### config.mk
export PLATFORM = asap7
export DESIGN_NAME = run_ctrl
export DESIGN_NICKNAME = d
export VERILOG_FILES = /design/src/rtl/run_ctrl.sv
export SDC_FILE = /design/constraint.sdc
export NUM_CORES = 1
export LEC_CHECK = 0
export ABC_AREA = 1
export BUFFER_PORTS_ARGS = -buffer_cell BUFx4_ASAP7_75t_R
export CAP_MARGIN = 10
export CORE_UTILIZATION = 68
export CORNER = BC
export CTS_CLUSTER_SIZE = 10
export DETAILED_ROUTE_END_ITERATION = 16
export PLACE_DENSITY = 0.87
export SETUP_SLACK_MARGIN = 15.0
export SLEW_MARGIN = 40
export SYNTH_ARGS = -nofsm -noshare
export SYNTH_HDL_FRONTEND = slang
export SYNTH_SLANG_ARGS = --single-unit
export TNS_END_PERCENT = 100
### constraint.sdc
# times in ps, capacitances in fF
create_clock -name clk -period 290 [get_ports clk]
set_input_delay 72.5 -clock clk [delete_from_list [all_inputs] [get_ports clk]]
set_output_delay 72.5 -clock clk [all_outputs]
set_load 0.5 [all_outputs]
### src/rtl/run_ctrl.sv
// Run/stop and clear controller for a ticking counter: debounces two push-buttons,
// runs a two-state FSM and a pausable prescaler, and emits registered control pulses.
module run_ctrl #(
  parameter int TICK_DIV  = 50000000,
  parameter int DB_CYCLES = 1000000
) (
  input  logic clk,
  input  logic rst_n,
  input  logic key_run_n,
  input  logic key_clr_n,
  output logic tick_en,
  output logic clr_n,
  output logic conv_start,
  output logic running
);

  localparam int CNT_W = $clog2(DB_CYCLES + 1);
  localparam int PS_W  = $clog2(TICK_DIV);
  localparam logic [CNT_W-1:0] CNT_MAX = CNT_W'(DB_CYCLES - 1);
  localparam logic [CNT_W-1:0] CNT_ACC = CNT_W'(DB_CYCLES - 2);
  localparam logic [PS_W-1:0]  PS_MAX  = PS_W'(TICK_DIV - 1);

  typedef enum logic {STOP, RUN} state_t;

  logic [1:0] keys;
  logic [1:0] press;

  assign keys = {key_clr_n, key_run_n};

  for (genvar k = 0; k < 2; k++) begin : g_key
    logic             sync_p0;
    logic             sync_p1;
    logic             samp;
    logic             level;
    logic             level_d;
    logic             press_r;
    logic [CNT_W-1:0] cnt;

    always_ff @(posedge clk or negedge rst_n) begin
      if (!rst_n) begin
        sync_p0 <= 1'b1;
        sync_p1 <= 1'b1;
        samp    <= 1'b1;
        level   <= 1'b1;
        level_d <= 1'b1;
        press_r <= 1'b0;
        cnt     <= '0;
      end else begin
        // synchronizer boundary: sync_p0 -> sync_p1, then one-cycle sample for change detection
        sync_p0 <= keys[k];
        sync_p1 <= sync_p0;
        samp    <= sync_p1;
        level_d <= level;
        press_r <= level_d & ~level;
        if (sync_p1 != samp) begin
          cnt <= '0;
        end else begin
          if (cnt != CNT_MAX) cnt <= cnt + 1'b1;
          if (cnt == CNT_ACC) level <= sync_p1;
        end
      end
    end

    assign press[k] = press_r;
  end

  state_t          state;
  logic [PS_W-1:0] presc;
  logic            press_run;
  logic            press_clr;
  logic            run_nxt;

  assign press_run = press[0];
  assign press_clr = press[1];
  // The prescaler follows the state being entered, so a stop freezes it and a resume
  // advances it on the same edge the FSM changes.
  assign run_nxt   = press_run ^ (state == RUN);

  always_ff @(posedge clk or negedge rst_n) begin
    if (!rst_n) begin
      state      <= STOP;
      presc      <= '0;
      tick_en    <= 1'b0;
      clr_n      <= 1'b1;
      conv_start <= 1'b0;
      running    <= 1'b0;
    end else begin
      conv_start <= tick_en | ~clr_n;
      tick_en    <= 1'b0;
      clr_n      <= 1'b1;
      if (press_clr) begin
        state   <= STOP;
        running <= 1'b0;
        presc   <= '0;
        clr_n   <= 1'b0;
      end else begin
        state   <= run_nxt ? RUN : STOP;
        running <= run_nxt;
        if (run_nxt) begin
          if (presc == PS_MAX) begin
            presc   <= '0;
            tick_en <= 1'b1;
          end else begin
            presc <= presc + 1'b1;
          end
        end
      end
    end
  end

endmodule

### asap7_excerpts/config.mk
# Some lines of asap7/config.mk
# A value set with ?= is a default, which the design's own settings replace.
export DONT_USE_CELLS          = *x1p*_ASAP7* *xp*_ASAP7*
export DONT_USE_CELLS          += SDF* ICG*
export MIN_ROUTING_LAYER       ?= M2
export MIN_CLK_ROUTING_LAYER   ?= M4
export MAX_ROUTING_LAYER       ?= M7
### asap7_excerpts/tech.lef
# Some lines of asap7/lef/asap7_tech_1x_201209.lef
LAYER M2
  TYPE ROUTING ;
  DIRECTION HORIZONTAL ;
  WIDTH 0.018 ;
  PITCH 0.045 0.036 ;
END M2
LAYER M3
  TYPE ROUTING ;
  DIRECTION VERTICAL ;
  PITCH 0.036 ;
  WIDTH 0.018 ;
END M3
LAYER M4
  TYPE ROUTING ;
  DIRECTION HORIZONTAL ;
  PITCH 0.048 ;
  WIDTH 0.024 ;
END M4
LAYER M5
  TYPE ROUTING ;
  DIRECTION VERTICAL ;
  PITCH 0.048 ;
  WIDTH 0.024 ;
END M5
LAYER M6
  TYPE ROUTING ;
  DIRECTION HORIZONTAL ;
  PITCH 0.064 ;
  WIDTH 0.032 ;
END M6
LAYER M7
  TYPE ROUTING ;
  DIRECTION VERTICAL ;
  PITCH 0.064 ;
  WIDTH 0.032 ;
  TYPE ROUTING ;
  DIRECTION VERTICAL ;
END M7
# Some lines of asap7/lef/asap7sc7p5t_28_R_1x_220121a.lef
SITE asap7sc7p5t
  CLASS CORE ;
  SIZE 0.054 BY 0.270 ;
END asap7sc7p5t
### asap7_excerpts/setRC.tcl
# Some lines of asap7/setRC.tcl
# Resistance in kohm and capacitance in fF, per um of wire. Final timing uses extracted values instead.
set_layer_rc -layer M2 -resistance 4.62311E-02 -capacitance 1.84542E-01
set_layer_rc -layer M3 -resistance 3.63251E-02 -capacitance 1.53955E-01
set_layer_rc -layer M4 -resistance 2.03083E-02 -capacitance 1.89434E-01
set_layer_rc -layer M5 -resistance 1.93005E-02 -capacitance 1.71593E-01
set_layer_rc -layer M6 -resistance 1.18619E-02 -capacitance 1.76146E-01
set_layer_rc -layer M7 -resistance 1.25311E-02 -capacitance 1.47030E-01
set_wire_rc -signal -resistance 3.23151E-02 -capacitance 1.73323E-01
set_wire_rc -clock -resistance 5.13971E-02 -capacitance 1.44549E-01
### asap7_excerpts/cells.lib
/* Parts of the Liberty data used for synthesis and timing (excerpt, values as in the source).
   Cells: for some kinds of gate, the type with the most total area after synthesis of run 1. Some
   cells of the worst setup path after layout of run 1 are included. Some of that path's arcs have
   their delay table, in full. Units and nominal conditions, the same in each file, are given once.
   Everything else is left out. */
/* asap7/lib/NLDM/asap7sc7p5t_INVBUF_RVT_FF_nldm_220122.lib.gz */
library (asap7sc7p5t_INVBUF_RVT_FF_nldm_211120) {
  delay_model : table_lookup;
  capacitive_load_unit (1,ff);
  leakage_power_unit : "1pW";
  time_unit : "1ps";
  voltage_unit : "1V";
  nom_temperature : 0;
  nom_voltage : 0.77;
  operating_conditions (PVT_0P77V_0C) {
    process : 1;
    temperature : 0;
    voltage : 0.77;
  }
  lu_table_template (delay_template_7x7_x1) {
    variable_1 : input_net_transition;
    variable_2 : total_output_net_capacitance;
  }
  cell (INVx1_ASAP7_75t_R) {
    area : 0.04374;
    pin (Y) {
      direction : output;
      function : "!A";
      timing () {
        related_pin : "A";
        timing_sense : negative_unate;
        timing_type : combinational;
        cell_fall (delay_template_7x7_x1) {
          index_1 ("5, 10, 20, 40, 80, 160, 320");
          index_2 ("0.72, 1.44, 2.88, 5.76, 11.52, 23.04, 46.08");
          values ( \
            "4.69356, 6.37879, 9.72935, 16.3992, 29.7051, 56.2699, 109.458", \
            "5.91043, 7.93671, 11.3697, 17.9746, 31.2557, 57.8164, 110.967", \
            "7.4414, 10.1602, 14.3589, 21.2492, 34.4354, 61.0358, 114.182", \
            "9.35102, 13.0167, 18.6943, 27.2499, 40.9069, 67.4718, 120.526", \
            "11.6061, 16.525, 24.021, 35.6269, 53.035, 80.1167, 133.667", \
            "14.0438, 20.6049, 30.6629, 45.8437, 69.4384, 104.651, 159.314", \
            "15.9662, 24.7547, 38.2493, 58.9832, 90.5531, 137.12, 207.424" \
          );
        }
      }
    }
    pin (A) {
      direction : input;
      capacitance : 0.683716;
    }
  }
}
/* asap7/lib/NLDM/asap7sc7p5t_OA_RVT_FF_nldm_211120.lib.gz */
library (asap7sc7p5t_OA_RVT_FF_nldm_211120) {
  cell (OAI21x1_ASAP7_75t_R) {
    area : 0.11664;
    leakage_power () {
      value : 91.5746;
    }
    pin (Y) {
      direction : output;
      function : "(!A1 * !A2) + (!B)";
    }
    pin (A1) {
      direction : input;
      capacitance : 1.23921;
    }
    pin (A2) {
      direction : input;
      capacitance : 1.07892;
    }
    pin (B) {
      direction : input;
      capacitance : 1.37889;
    }
  }
}
/* asap7/lib/NLDM/asap7sc7p5t_SIMPLE_RVT_FF_nldm_211120.lib.gz */
library (asap7sc7p5t_SIMPLE_RVT_FF_nldm_250407) {
  lu_table_template (delay_template_7x7) {
    variable_1 : input_net_transition;
    variable_2 : total_output_net_capacitance;
  }
  cell (NAND2x1_ASAP7_75t_R) {
    area : 0.08748;
    cell_leakage_power : 73.0228;
    leakage_power () {
      value : 73.0228;
    }
    pin (Y) {
      direction : output;
      function : "(!A) + (!B)";
    }
    pin (A) {
      direction : input;
      capacitance : 1.07898;
    }
    pin (B) {
      direction : input;
      capacitance : 1.08055;
    }
  }
  cell (NOR2x1_ASAP7_75t_R) {
    area : 0.08748;
    cell_leakage_power : 45.8729;
    leakage_power () {
      value : 45.8729;
    }
    pin (Y) {
      direction : output;
      function : "(!A * !B)";
    }
    pin (A) {
      direction : input;
      capacitance : 1.08944;
    }
    pin (B) {
      direction : input;
      capacitance : 1.10419;
    }
  }
  cell (XNOR2x2_ASAP7_75t_R) {
    area : 0.16038;
    pin (Y) {
      direction : output;
      function : "(A * B) + (!A * !B)";
      timing () {
        related_pin : "B";
        timing_sense : non_unate;
        timing_type : combinational;
        cell_rise (delay_template_7x7) {
          index_1 ("5, 10, 20, 40, 80, 160, 320");
          index_2 ("1.44, 2.88, 5.76, 11.52, 23.04, 46.08, 92.16");
          values ( \
            "20.2804, 22.5535, 26.6155, 34.3538, 49.5949, 79.9903, 140.713", \
            "21.748, 24.0141, 28.081, 35.8203, 51.0566, 81.4498, 142.173", \
            "24.3823, 26.647, 30.717, 38.4573, 53.7024, 84.1071, 144.818", \
            "27.984, 30.251, 34.3231, 42.0639, 57.2969, 87.6904, 148.423", \
            "33.1852, 35.4639, 39.5367, 47.2814, 62.5536, 92.9038, 153.617", \
            "40.6356, 42.9341, 47.0218, 54.7773, 70.0252, 100.459, 161.107", \
            "51.6216, 53.9281, 58.0407, 65.8239, 81.1063, 111.496, 172.279" \
          );
        }
      }
    }
    pin (A) {
      direction : input;
      capacitance : 1.08224;
    }
    pin (B) {
      direction : input;
      capacitance : 1.01434;
    }
  }
}
/* asap7/lib/NLDM/asap7sc7p5t_SEQ_RVT_FF_nldm_220123.lib */
library (asap7sc7p5t_SEQ_RVT_FF_nldm_220123) {
  cell (DFFASRHQNx1_ASAP7_75t_R) {
    area : 0.37908;
    leakage_power () {
      value : 190.671;
    }
    pin (QN) {
      direction : output;
      function : "IQN";
    }
    pin (CLK) {
      direction : input;
      capacitance : 0.503152;
    }
    pin (D) {
      direction : input;
      capacitance : 0.623429;
    }
    pin (RESETN) {
      direction : input;
      capacitance : 0.802909;
    }
    pin (SETN) {
      direction : input;
      capacitance : 1.16446;
    }
    ff (IQN,IQNN) {
      clear : "!SETN";
      clocked_on : "CLK";
      next_state : "!D";
      preset : "!RESETN";
    }
  }
}
======== The excerpt's cells in the synthesized netlist of run 1 ========
instances and area
  library cell      number  total area (µm²)
  DFFASRHQNx1       82      31.085
  NAND2x1           75      6.561
  NOR2x1            67      5.861
  OAI21x1           25      2.916
  INVx1             62      2.712
  XNOR2x2           6       0.962
  other types (31)  199     23.022
  all cells         516     73.119

======== Worst setup path after layout of run 1, arc by arc ========
With extracted wires. A load is pins plus wire; the timer also models wire resistance, so a delay can differ from the table's value at that load.
start of the path
  path type ............................... register to register
  launch clock arrival .................... 47.3 ps
arcs
  library cell  timing arc  transitions   input wire delay (ps)  input slew (ps)  load (fF)  arc delay (ps)  output arrival (ps)
  DFFASRHQNx1   CLK -> QN   rise -> rise  0.0                    28.4             1.87       48.1            95.3
  XNOR2x2       B -> Y      rise -> rise  0.1                    21.3             16.95      44.4            139.8
  INVx1         A -> Y      rise -> fall  3.0                    58.3             8.54       38.0            180.9
  OR4x1         D -> Y      fall -> fall  1.0                    55.3             7.16       50.2            232.0
  NAND2x1       B -> Y      fall -> rise  1.0                    43.9             0.76       14.0            247.0
end of the path
  arrival time ............................ 247.1 ps
  required time ........................... 323.5 ps
  path slack .............................. 76.4 ps

==> results.toml, run 1 <==
[detailed_routing]
viasPerCell = 6.42
drc = 0
vias = 4398
wl_m2_um = 395
ant_nets = 0
highest_layer = "M5"
wl_m4_um = 71
wl_mm = 1.09
wire_per_inst_um = 1.59
drt_pass1_iterations = 2
m3_length_um = 603
drt-initial-drc-count = 98

[timing]
rsz0062_at_grt = "no"
finalHoldViolations = 0
maxSlewViolCount = 0
setup_viol = 0
finalClockSkew_ps = 4.36
timing.fmax_mhz = 4680
fin_crit_ps = 214
setup-tns-final_ps = 0
worst_pin_slew_ps = 159
period_share_pct = 73.6
slew_headroom_pct = 50.3
holdWs_ps = 25.5

[yosys]
synth_top_cell_area_share_pct = 42.5
syn_inst = 516
yosysSeqAreaShare_pct = 42.5
synth_area_leaders = "DFFASRHQNx1, NAND2x1, NOR2x1"
yosys_warnings = 1
synth_seq_cells = 82
netlist-cell-type-count = 37
ys_async_sr_fraction_pct = 100
syn_avg_cell_area_um2 = 0.142
yosys.area.top_type = "DFFASRHQNx1"
synth_ff_type = "DFFASRHQNx1"
syn-cell-area_um2 = 73.1

[critical_path]
crit_path_start_kind = "flop"
cp_max_fo = 14
cp_slowest_cell = "OR4x1"
path_class = "reg2reg"
critPathTopFamily = "simple AND/OR/NAND/NOR gates"
slowest_delay_ps = 50
worstPathRequired_ps = 324
crit_path_end_kind = "flop"
cp_data_arrival_time_ps = 247
cp.buffers_inverters = 1
crit_chain = "XNOR2x2 -> INVx1 -> OR4x1 -> NAND2x1"
r2r_slack_ps = 76

[die]
rows = 38
floorplan.initialDensity_pct = 69.1
core_area_um2 = 106
dieArea_um2 = 153
ios = 8
die_w_um = 12.4
die_h_um = 12.4

[pwr]
peakVddDrop_mv = 2.93
total_leakage_power_nw = 35.9
p_int_mw = 0.356
power_mw = 0.551
p_comb_share_pct = 11.0
power.share.switching_pct = 35.4
p_per_area_mw_per_mm2 = 6900
power_frac_seq_pct = 47.2
p_switching_mw = 0.195
power_frac_clock_pct = 41.8

[cts]
clock_path_buffers = 2
cts.sinks = 82
numCtsBuffers = 9
hold_buffers = 0
cts_setup_buffers = 0
path_clk_slew_ps = 28
h-tree-depth = 3
ctsRootBufferMaster = "BUFx2"
worstSkewPairLatency_ps = 48
post_cts_resized = 0
cts_tree = "built"

[placed_design]
gp_congestion = 0.553
place.detailed.hpwl_um = 836
dpl_cell_area_um2 = 78.5
port_buffers = 7

[flow_run]
drv_cap = 0

[grt]
grt-ovfl-total = 0
grt_pass1_vias = 4214
grt_pass1_wl_mm = 1.86
grt_start_max_net_pins = 70
track_usage_pct = 9.22

[final_layout]
fin_area_um2 = 79.9
area_growth_pct = 9.21
drive_gt1_share_pct = 17.9
fin_nets = 608
antennaDiodeCount = 0

[run_status]
status = "completed"

[worst_hold_path]
hp-class = "in2reg"
==> final timing paths <==
path,depth (start not counted),from,endpoint
max in group asynchronous,1,rst_n,g_key[1].sync_p0
setup / recovery,4,g_key[0].sync_p1,g_key[0].cnt[1]
hold / removal,1,key_run_n,g_key[0].sync_p0
setup reg to reg,4,g_key[0].sync_p1,g_key[0].cnt[1]
hold reg to reg,1,g_key[0].sync_p0,g_key[0].sync_p1
min in group asynchronous,1,rst_n,conv_start
==> layout by cell type, fill, tap and decap left out, types with 2 or more instances in the layout <==
cell type	instances
BUFx2	10
AND2x2	16
BUFx4	7
AO21x1	18
XNOR2x2	6
AND2x4	2
AND3x1	27
OA21x2	9
NOR3x1	6
AND4x1	11
INVx3	5
NAND2x1	75
OR2x2	6
NOR2x1	67
OAI21x1	25
XOR2x2	15
NOR2x2	8
AOI211x1	2
INVx2	4
NAND3x1	13
AND3x4	3
BUFx8	2
OAI22x1	4
NAND2x2	9
INVx4	2
TIEHIx1	82
DFFASRHQNx1	82
OR4x1	7
AOI21x1	16
INVx1	62
==> sequential cells by signal (all words and copies together), names as in the netlist <==
name           flops
conv_start         1
g_key.press_r      2
running            1
presc             26
g_key.sync_p0      2
tick_en            1
g_key.cnt         40
g_key.samp         2
clr_n              1
g_key.level        2
g_key.sync_p1      2
g_key.level_d      2
==> synthesized netlist by cell type (11+ instances only) <==
library cell / number
AO21x1: 18
OAI21x1: 25
NAND3x1: 13
NAND2x1: 75
AND2x2: 16
XOR2x2: 15
NOR2x1: 67
DFFASRHQNx1: 82
AOI21x1: 16
AND3x1: 27
INVx1: 62
AND4x1: 11
==> metal layers <==
metal	up-vias	global-route usage, %
M5	0	2.37
M3	186	20.3
M7	-	0
M4	15	1.55
M6	0	0
M2	2463	20.7
M1	1734	-
==> per-stage QoR <==
stage	utilization [%]	setup slack [ps]	instances
after floorplan	-	106	597
after CTS	75.5	77.8	685
final	75.5	76.4	685
after detailed placement	74.2	84.3	669
after global placement	74.2	86.6	669
after global routing	75.5	68.1	685
==> power by group through the flow <==
stage	Clock (mW)	Combinational (mW)	Sequential [mW]
3_5_place_dp	0	0.0602	0.268
5_1_grt	0.244	0.0646	0.260
4_1_cts	0.234	0.0605	0.260
2_1_floorplan	0	0.0473	0.267
6_report	0.230	0.0609	0.260
3_3_place_gp	0	0.0594	0.268
==> kinds of logic (layout without fill, tap and decap cells) <==
logic type	Yosys count	count (layout)	share of synthesized area, %
DFF	82	82	42.5
AOI/OAI and AO/OA	76	76	11.5
xor gates and xnor gates	22	22	4.85
buffers and inverters	82	94	6.20
and+or+nand+nor	253	253	34.8
other	1	82	0.0598
==> layout make-up <==
type / count / area (um2)
repair buffers: 9 / 0.948
inverters: 69 / 3.18
multi-input cells: 351 / 37.5
fillers: 517 / 26.0
flip-flops and latches: 82 / 31.1
well taps: 76 / 2.22
tie cells: 82 / 3.59
clock inverters: 4 / 0.306
clock buffers: 12 / 1.08
(Power assumes the default switching activity.)
==> run 2: changes to the inputs <==
- ABC_AREA: 1 -> 0
- CORE_UTILIZATION: 68 -> 62
- PLACE_DENSITY: 0.87 -> 0.81
- clock period: 290 -> 220 ps (I/O delays scaled with it)
==> run 2 against run 1 <==
Global-route usage about the same; total power increased by 30%; via count fell by 4.3%; routed wire length decreased by 2.9%; design area fell by 6.5%; largest power group unchanged.
==> results.toml, run 2 <==
[final_layout]
instances_no_fill = 624
fillCellCount = 460
antennaDiodeCount = 0
area_growth_pct = 21.4
top_register = "g_key.cnt"
layout_common_cells = "DFFASRHQNx1, TIEHIx1, BUFx3, OR3x1, INVx1"
fin_nets = 551
drive_gt1_share_pct = 31.2
fin_area_um2 = 74.7
largest_reg_flops = 40
biggestRegsByFlops = "g_key.cnt: 40 flops, presc: 26 flops"

[pwr]
p_comb_share_pct = 9.8
power_frac_seq_pct = 46.6
power.share.switching_pct = 37.3
p_int_mw = 0.449
peakVddDrop_mv = 3.53
p_per_area_mw_per_mm2 = 9590
p_switching_mw = 0.267
total_leakage_power_nw = 39.9
power_frac_clock_pct = 43.6

[die]
die_h_um = 12.0
ios = 8
die_w_um = 12.0
dieArea_um2 = 143
floorplan.initialDensity_pct = 64.0
core_area_um2 = 96.1
rows = 36

[critical_path]
cp_max_fo = 4
crit_path_end_kind = "flop"
path_class = "reg2reg"
cp_data_arrival_time_ps = 244
worstPathRequired_ps = 255
crit_path_start_kind = "flop"

[grt]
grt_start_max_net_pins = 47
grt_pass1_wl_mm = 1.70
track_usage_pct = 9.18
grt-ovfl-total = 0
grt_pass1_vias = 3824

[yosys]
synth_ff_type = "DFFASRHQNx1"
syn-cell-area_um2 = 61.5
yosys_warnings = 1
netlist-cell-type-count = 35
synthTopCellsByCount = "DFFASRHQNx1, OR3x1, INVx1"
syn_avg_cell_area_um2 = 0.156
synth_area_leaders = "DFFASRHQNx1, OR3x1, NAND2x1"
syn_inst = 394
ys_async_sr_fraction_pct = 100
synth_seq_cells = 82
yosys.area.top_type = "DFFASRHQNx1"
yosysSeqAreaShare_pct = 50.5
synth_top_cell_area_share_pct = 50.5
synth_most_common_cell = "DFFASRHQNx1"

[timing]
rsz0062_at_grt = "yes"
worst_pin_slew_ps = 109
finalClockSkew_ps = 5.46
finalHoldViolations = 0
period_share_pct = 94.8
setup_viol = 0
maxSlewViolCount = 0
setup-tns-final_ps = 0
fin_crit_ps = 209
slew_headroom_pct = 66.0
timing.fmax_mhz = 4790

[detailed_routing]
ant_nets = 0
wire_per_inst_um = 1.69
vias = 4210
drt_pass1_iterations = 4
viasPerCell = 6.75
drc = 0
drt-initial-drc-count = 131
wl_mm = 1.06

[placed_design]
place.detailed.hpwl_um = 747
port_buffers = 7
placedCellCount = 582
dpl_cell_area_um2 = 70.5
gp_congestion = 0.545

[cts]
cts_tree = "built"
numCtsBuffers = 9
cts.sinks = 82
path_clk_slew_ps = 33
h-tree-depth = 3
hold_buffers = 0
ctsRootBufferMaster = "BUFx2"
worstSkewPairLatency_ps = 50
clock_path_buffers = 2

[worst_hold_path]
hp-class = "in2reg"

[flow_run]
drv_cap = 0

[run_status]
status = "completed"
[run 2: cell types whose count changed after synthesis, sizes merged, moves of 9 or more]
| cell | before | now |
|---|---|---|
| INV | 69 | 32 |
| NOR2 | 75 | 17 |
| OA211 | 1 | 10 |
| NAND3 | 13 | 0 |
| OAI21 | 25 | 13 |
| OR3 | 1 | 45 |
| AOI21 | 16 | 3 |
| OR4 | 7 | 25 |
| AO21 | 18 | 6 |
| NAND2 | 84 | 31 |
[run 2: worst paths after layout]
check	slack (ps)	start	cells after the start	to
max in group asynchronous	131	rst_n	2	presc[10]
min in group asynchronous	11	rst_n	1	tick_en
worst max register to register	11	g_key[0].cnt[3]	6	g_key[0].cnt[19]
worst min-delay path	7	key_clr_n	1	g_key[1].sync_p0
worst min register to register	29	g_key[0].sync_p0	1	g_key[0].sync_p1
worst max-delay path	11	g_key[0].cnt[3]	6	g_key[0].cnt[19]
[run 2: repair_timing]
action	in CTS	in global routing
resized for setup	6	2
cloned	0	1
endpoints found under the setup margin	22	24
setup buffers	13	12
pin swaps	7	17
[run 2: critical path, stage by stage (launching register included)]
cell and delay [ps]:
DFFASRHQNx1 47, OR5x2 41, BUFx3 17, OR4x2 32, OR3x2 28, OAI21x1 10, AND3x2 20
[run 2: kinds of logic (layout without fill, tap and decap cells)]
family,Yosys count,after routing,share of synthesized area [%]
AO/OA/AOI/OAI,50,50,10.4
flip-flops,82,82,50.5
other,1,82,0.0711
AND/OR/NAND/NOR,196,197,29.8
buffers and inverters,45,121,3.93
XOR/XNOR,20,20,5.21
[run 2: area by class of cell]
class	count	area, um2	area share [%]
Clock buffer	10	0.831	1.11
Clock inverter	6	0.787	1.05
Inverter	32	1.40	1.87
Multi-Input combinational cell	267	28.3	37.9
Sequential cell	82	31.1	41.6
Tap cell	72	2.10	2.81
Tie cell	82	3.59	4.80
Timing Repair Buffer	73	6.55	8.77
[run 2: per-stage QoR]
step / setup slack [ps] / util (%) / hold WS, ps / power, mW
2_1_floorplan: -6.57 / - / 28.3 / 0.389
3_3_place_gp: 10.9 / 73.4 / 31.0 / 0.413
3_5_place_dp: 7.87 / 73.4 / 32.1 / 0.414
4_1_cts: 11.0 / 76.5 / 4.97 / 0.717
5_1_grt: 7.16 / 77.7 / 1.78 / 0.740
6_report: 11.4 / 77.7 / 6.51 / 0.716
[run 2: power groups by stage]
stage / sequential [mW] / combinational [mW] / clock, mW
3_5_place_dp: 0.345 / 0.0690 / 0
3_3_place_gp: 0.345 / 0.0680 / 0
2_1_floorplan: 0.350 / 0.0393 / 0
5_1_grt: 0.335 / 0.0744 / 0.331
6_report: 0.334 / 0.0699 / 0.312
4_1_cts: 0.334 / 0.0692 / 0.314
[run 2: per-layer routing]
| layer | GRT usage (%) | vias to the layer above | routed length (um) |
|---|---|---|---|
| M1 | - | 1611 | - |
| M2 | 21.1 | 2341 | 368 |
| M3 | 20.0 | 237 | 588 |
| M4 | 1.38 | 21 | 83 |
| M5 | 2.35 | 0 | 15 |
| M6 | 0 | 0 | 0 |
| M7 | 0 | - | 0 |
==> run 3: changes to the inputs <==
- CORE_UTILIZATION: 62 -> 35
- PLACE_DENSITY: 0.81 -> default
==> run 3 against run 2 <==
Global-route usage fell by 3.3 points; first-iteration DRC count shrank 31%; clock skew shrank 1.8 ps; fmax increased by 1.3%; setup slack improved by 2.7 ps; sequential power is essentially flat; critical endpoint is now g_key[0].cnt[15]; critical path type unchanged; largest cell class unchanged.
==> results.toml, run 3 (synthesis gave the netlist of run 2 again) <==
[critical_path]
crit_path_frequent_cell = "OR5x2"
cp_max_fo = 8
cp_data_arrival_time_ps = 241
crit_path_end_kind = "flop"
critPathTopFamily = "simple AND/OR/NAND/NOR gates"
crit_cells = 5
r2r_cells = 5
path_class = "reg2reg"
crit_chain = "OR5x2 -> OR5x2 -> OR4x1 -> NAND2x1 -> OA211x2"
crit_path_start_kind = "flop"
worstPathRequired_ps = 255
cp_slowest_cell = "DFFASRHQNx1"
cp.buffers_inverters = 0
slowest_delay_ps = 45

[pwr]
power.share.switching_pct = 36.5
peakVddDrop_mv = 2.88
p_int_mw = 0.473
p_switching_mw = 0.272
power_frac_seq_pct = 44.8
p_per_area_mw_per_mm2 = 9920
power_frac_clock_pct = 45.4
power_mw = 0.745
total_leakage_power_nw = 39.5
p_comb_share_pct = 9.8

[die]
floorplan.initialDensity_pct = 35.9
die_h_um = 15.3
dieArea_um2 = 233
rows = 48
core_area_um2 = 171
ios = 8
die_w_um = 15.3

[final_layout]
top_register = "g_key.cnt"
fin_nets = 546
area_growth_pct = 22.2
fin_util_pct = 43.8
antennaDiodeCount = 0
layout_common_cells = "DFFASRHQNx1, TIEHIx1, BUFx3, OR3x1, INVx1"
fin_area_um2 = 75.2
biggestRegsByFlops = "g_key.cnt: 40 flops, presc: 26 flops"
largest_reg_flops = 40
fillCellCount = 861
drive_gt1_share_pct = 30.5
instances_no_fill = 643

[worst_hold_path]
worstHoldPathCells = 1
hp-class = "in2reg"

[cts]
cts_tree = "built"
clock_path_buffers = 2
path_clk_slew_ps = 20
cts.sinks = 82
ctsRootBufferMaster = "BUFx4"
h-tree-depth = 3
worstSkewPairLatency_ps = 49
numCtsBuffers = 9

[detailed_routing]
viasPerCell = 6.46
drt-initial-drc-count = 91
wl_m2_um = 445
m3_length_um = 536
drt_pass1_iterations = 2
ant_nets = 0
vias = 4156
wire_per_inst_um = 1.65
wl_mm = 1.06
highest_layer = "M5"
wl_m4_um = 51
drc = 0

[grt]
grt_pass1_wl_mm = 1.79
grt_pass1_vias = 3888
grt_start_max_net_pins = 37
track_usage_pct = 5.91
grt-ovfl-total = 0

[placed_design]
place_ws_ps = 6.75
placedCellCount = 608
gp_congestion = 0.522
port_buffers = 7
dpl_cell_area_um2 = 71.5
place.detailed.hpwl_um = 749

[timing]
slew_headroom_pct = 69.8
finalHoldViolations = 0
rsz0062_at_grt = "yes"
setup_viol = 0
period_share_pct = 93.6
setup-tns-final_ps = 0
fin_crit_ps = 206
finalClockSkew_ps = 3.68
timing.fmax_mhz = 4860
worst_pin_slew_ps = 96.6
maxSlewViolCount = 0
post-route-worst-setup-slack_ps = 14.1
holdWs_ps = 7.93

[run_status]
status = "completed"

[flow_run]
drv_cap = 0
run 3: area by class of cell:
class / count / area (um2) / share of cell area (%)
clock inverters: 7 / 0.831 / 1.11
inverters: 32 / 1.40 / 1.86
clock buffers: 9 / 0.919 / 1.22
repair buffers: 69 / 6.31 / 8.40
flip-flops and latches: 82 / 31.1 / 41.4
well taps: 96 / 2.80 / 3.72
multi-input cells: 266 / 28.2 / 37.6
tie cells: 82 / 3.59 / 4.77
run 3: power by group through the flow:
stage	Sequential, mW	Combinational [mW]	Clock (mW)
2_1_floorplan	0.350	0.0393	0
3_3_place_gp	0.345	0.0689	0
3_5_place_dp	0.345	0.0699	0
4_1_cts	0.334	0.0716	0.345
5_1_grt	0.334	0.0775	0.361
6_report	0.334	0.0729	0.338
run 3: final timing paths:
kind	startpoint	slack [ps]	end
min in group asynchronous	rst_n	17	presc[1]
max in group asynchronous	rst_n	138	g_key[1].cnt[19]
max reg2reg	g_key[0].cnt[4]	14	g_key[0].cnt[15]
min	key_clr_n	8	g_key[1].sync_p0
max	g_key[0].cnt[4]	14	g_key[0].cnt[15]
min reg2reg	g_key[0].sync_p0	31	g_key[0].sync_p1
run 3: worst register-to-register path, stage by stage, from the launching register on:
cell and delay (ps):
DFFASRHQNx1 45, OR5x2 43, OR5x2 44, OR4x1 33, NAND2x1 9, OA211x2 20
run 3: routing by layer:
metal / up-vias / GRT usage (%)
M7: - / 0
M6: 0 / 0
M5: 0 / 2.23
M4: 19 / 1.29
M3: 136 / 11.6
M2: 2402 / 13.8
M1: 1599 / -
run 3: what timing repair did:
| item | in CTS | in global routing |
|---|---|---|
| hold buffers | 0 | 0 |
| endpoints found under the setup margin | 13 | 19 |
| gates resized for setup | 4 | 2 |
| setup buffers | 9 | 10 |
| pin swaps | 5 | 16 |
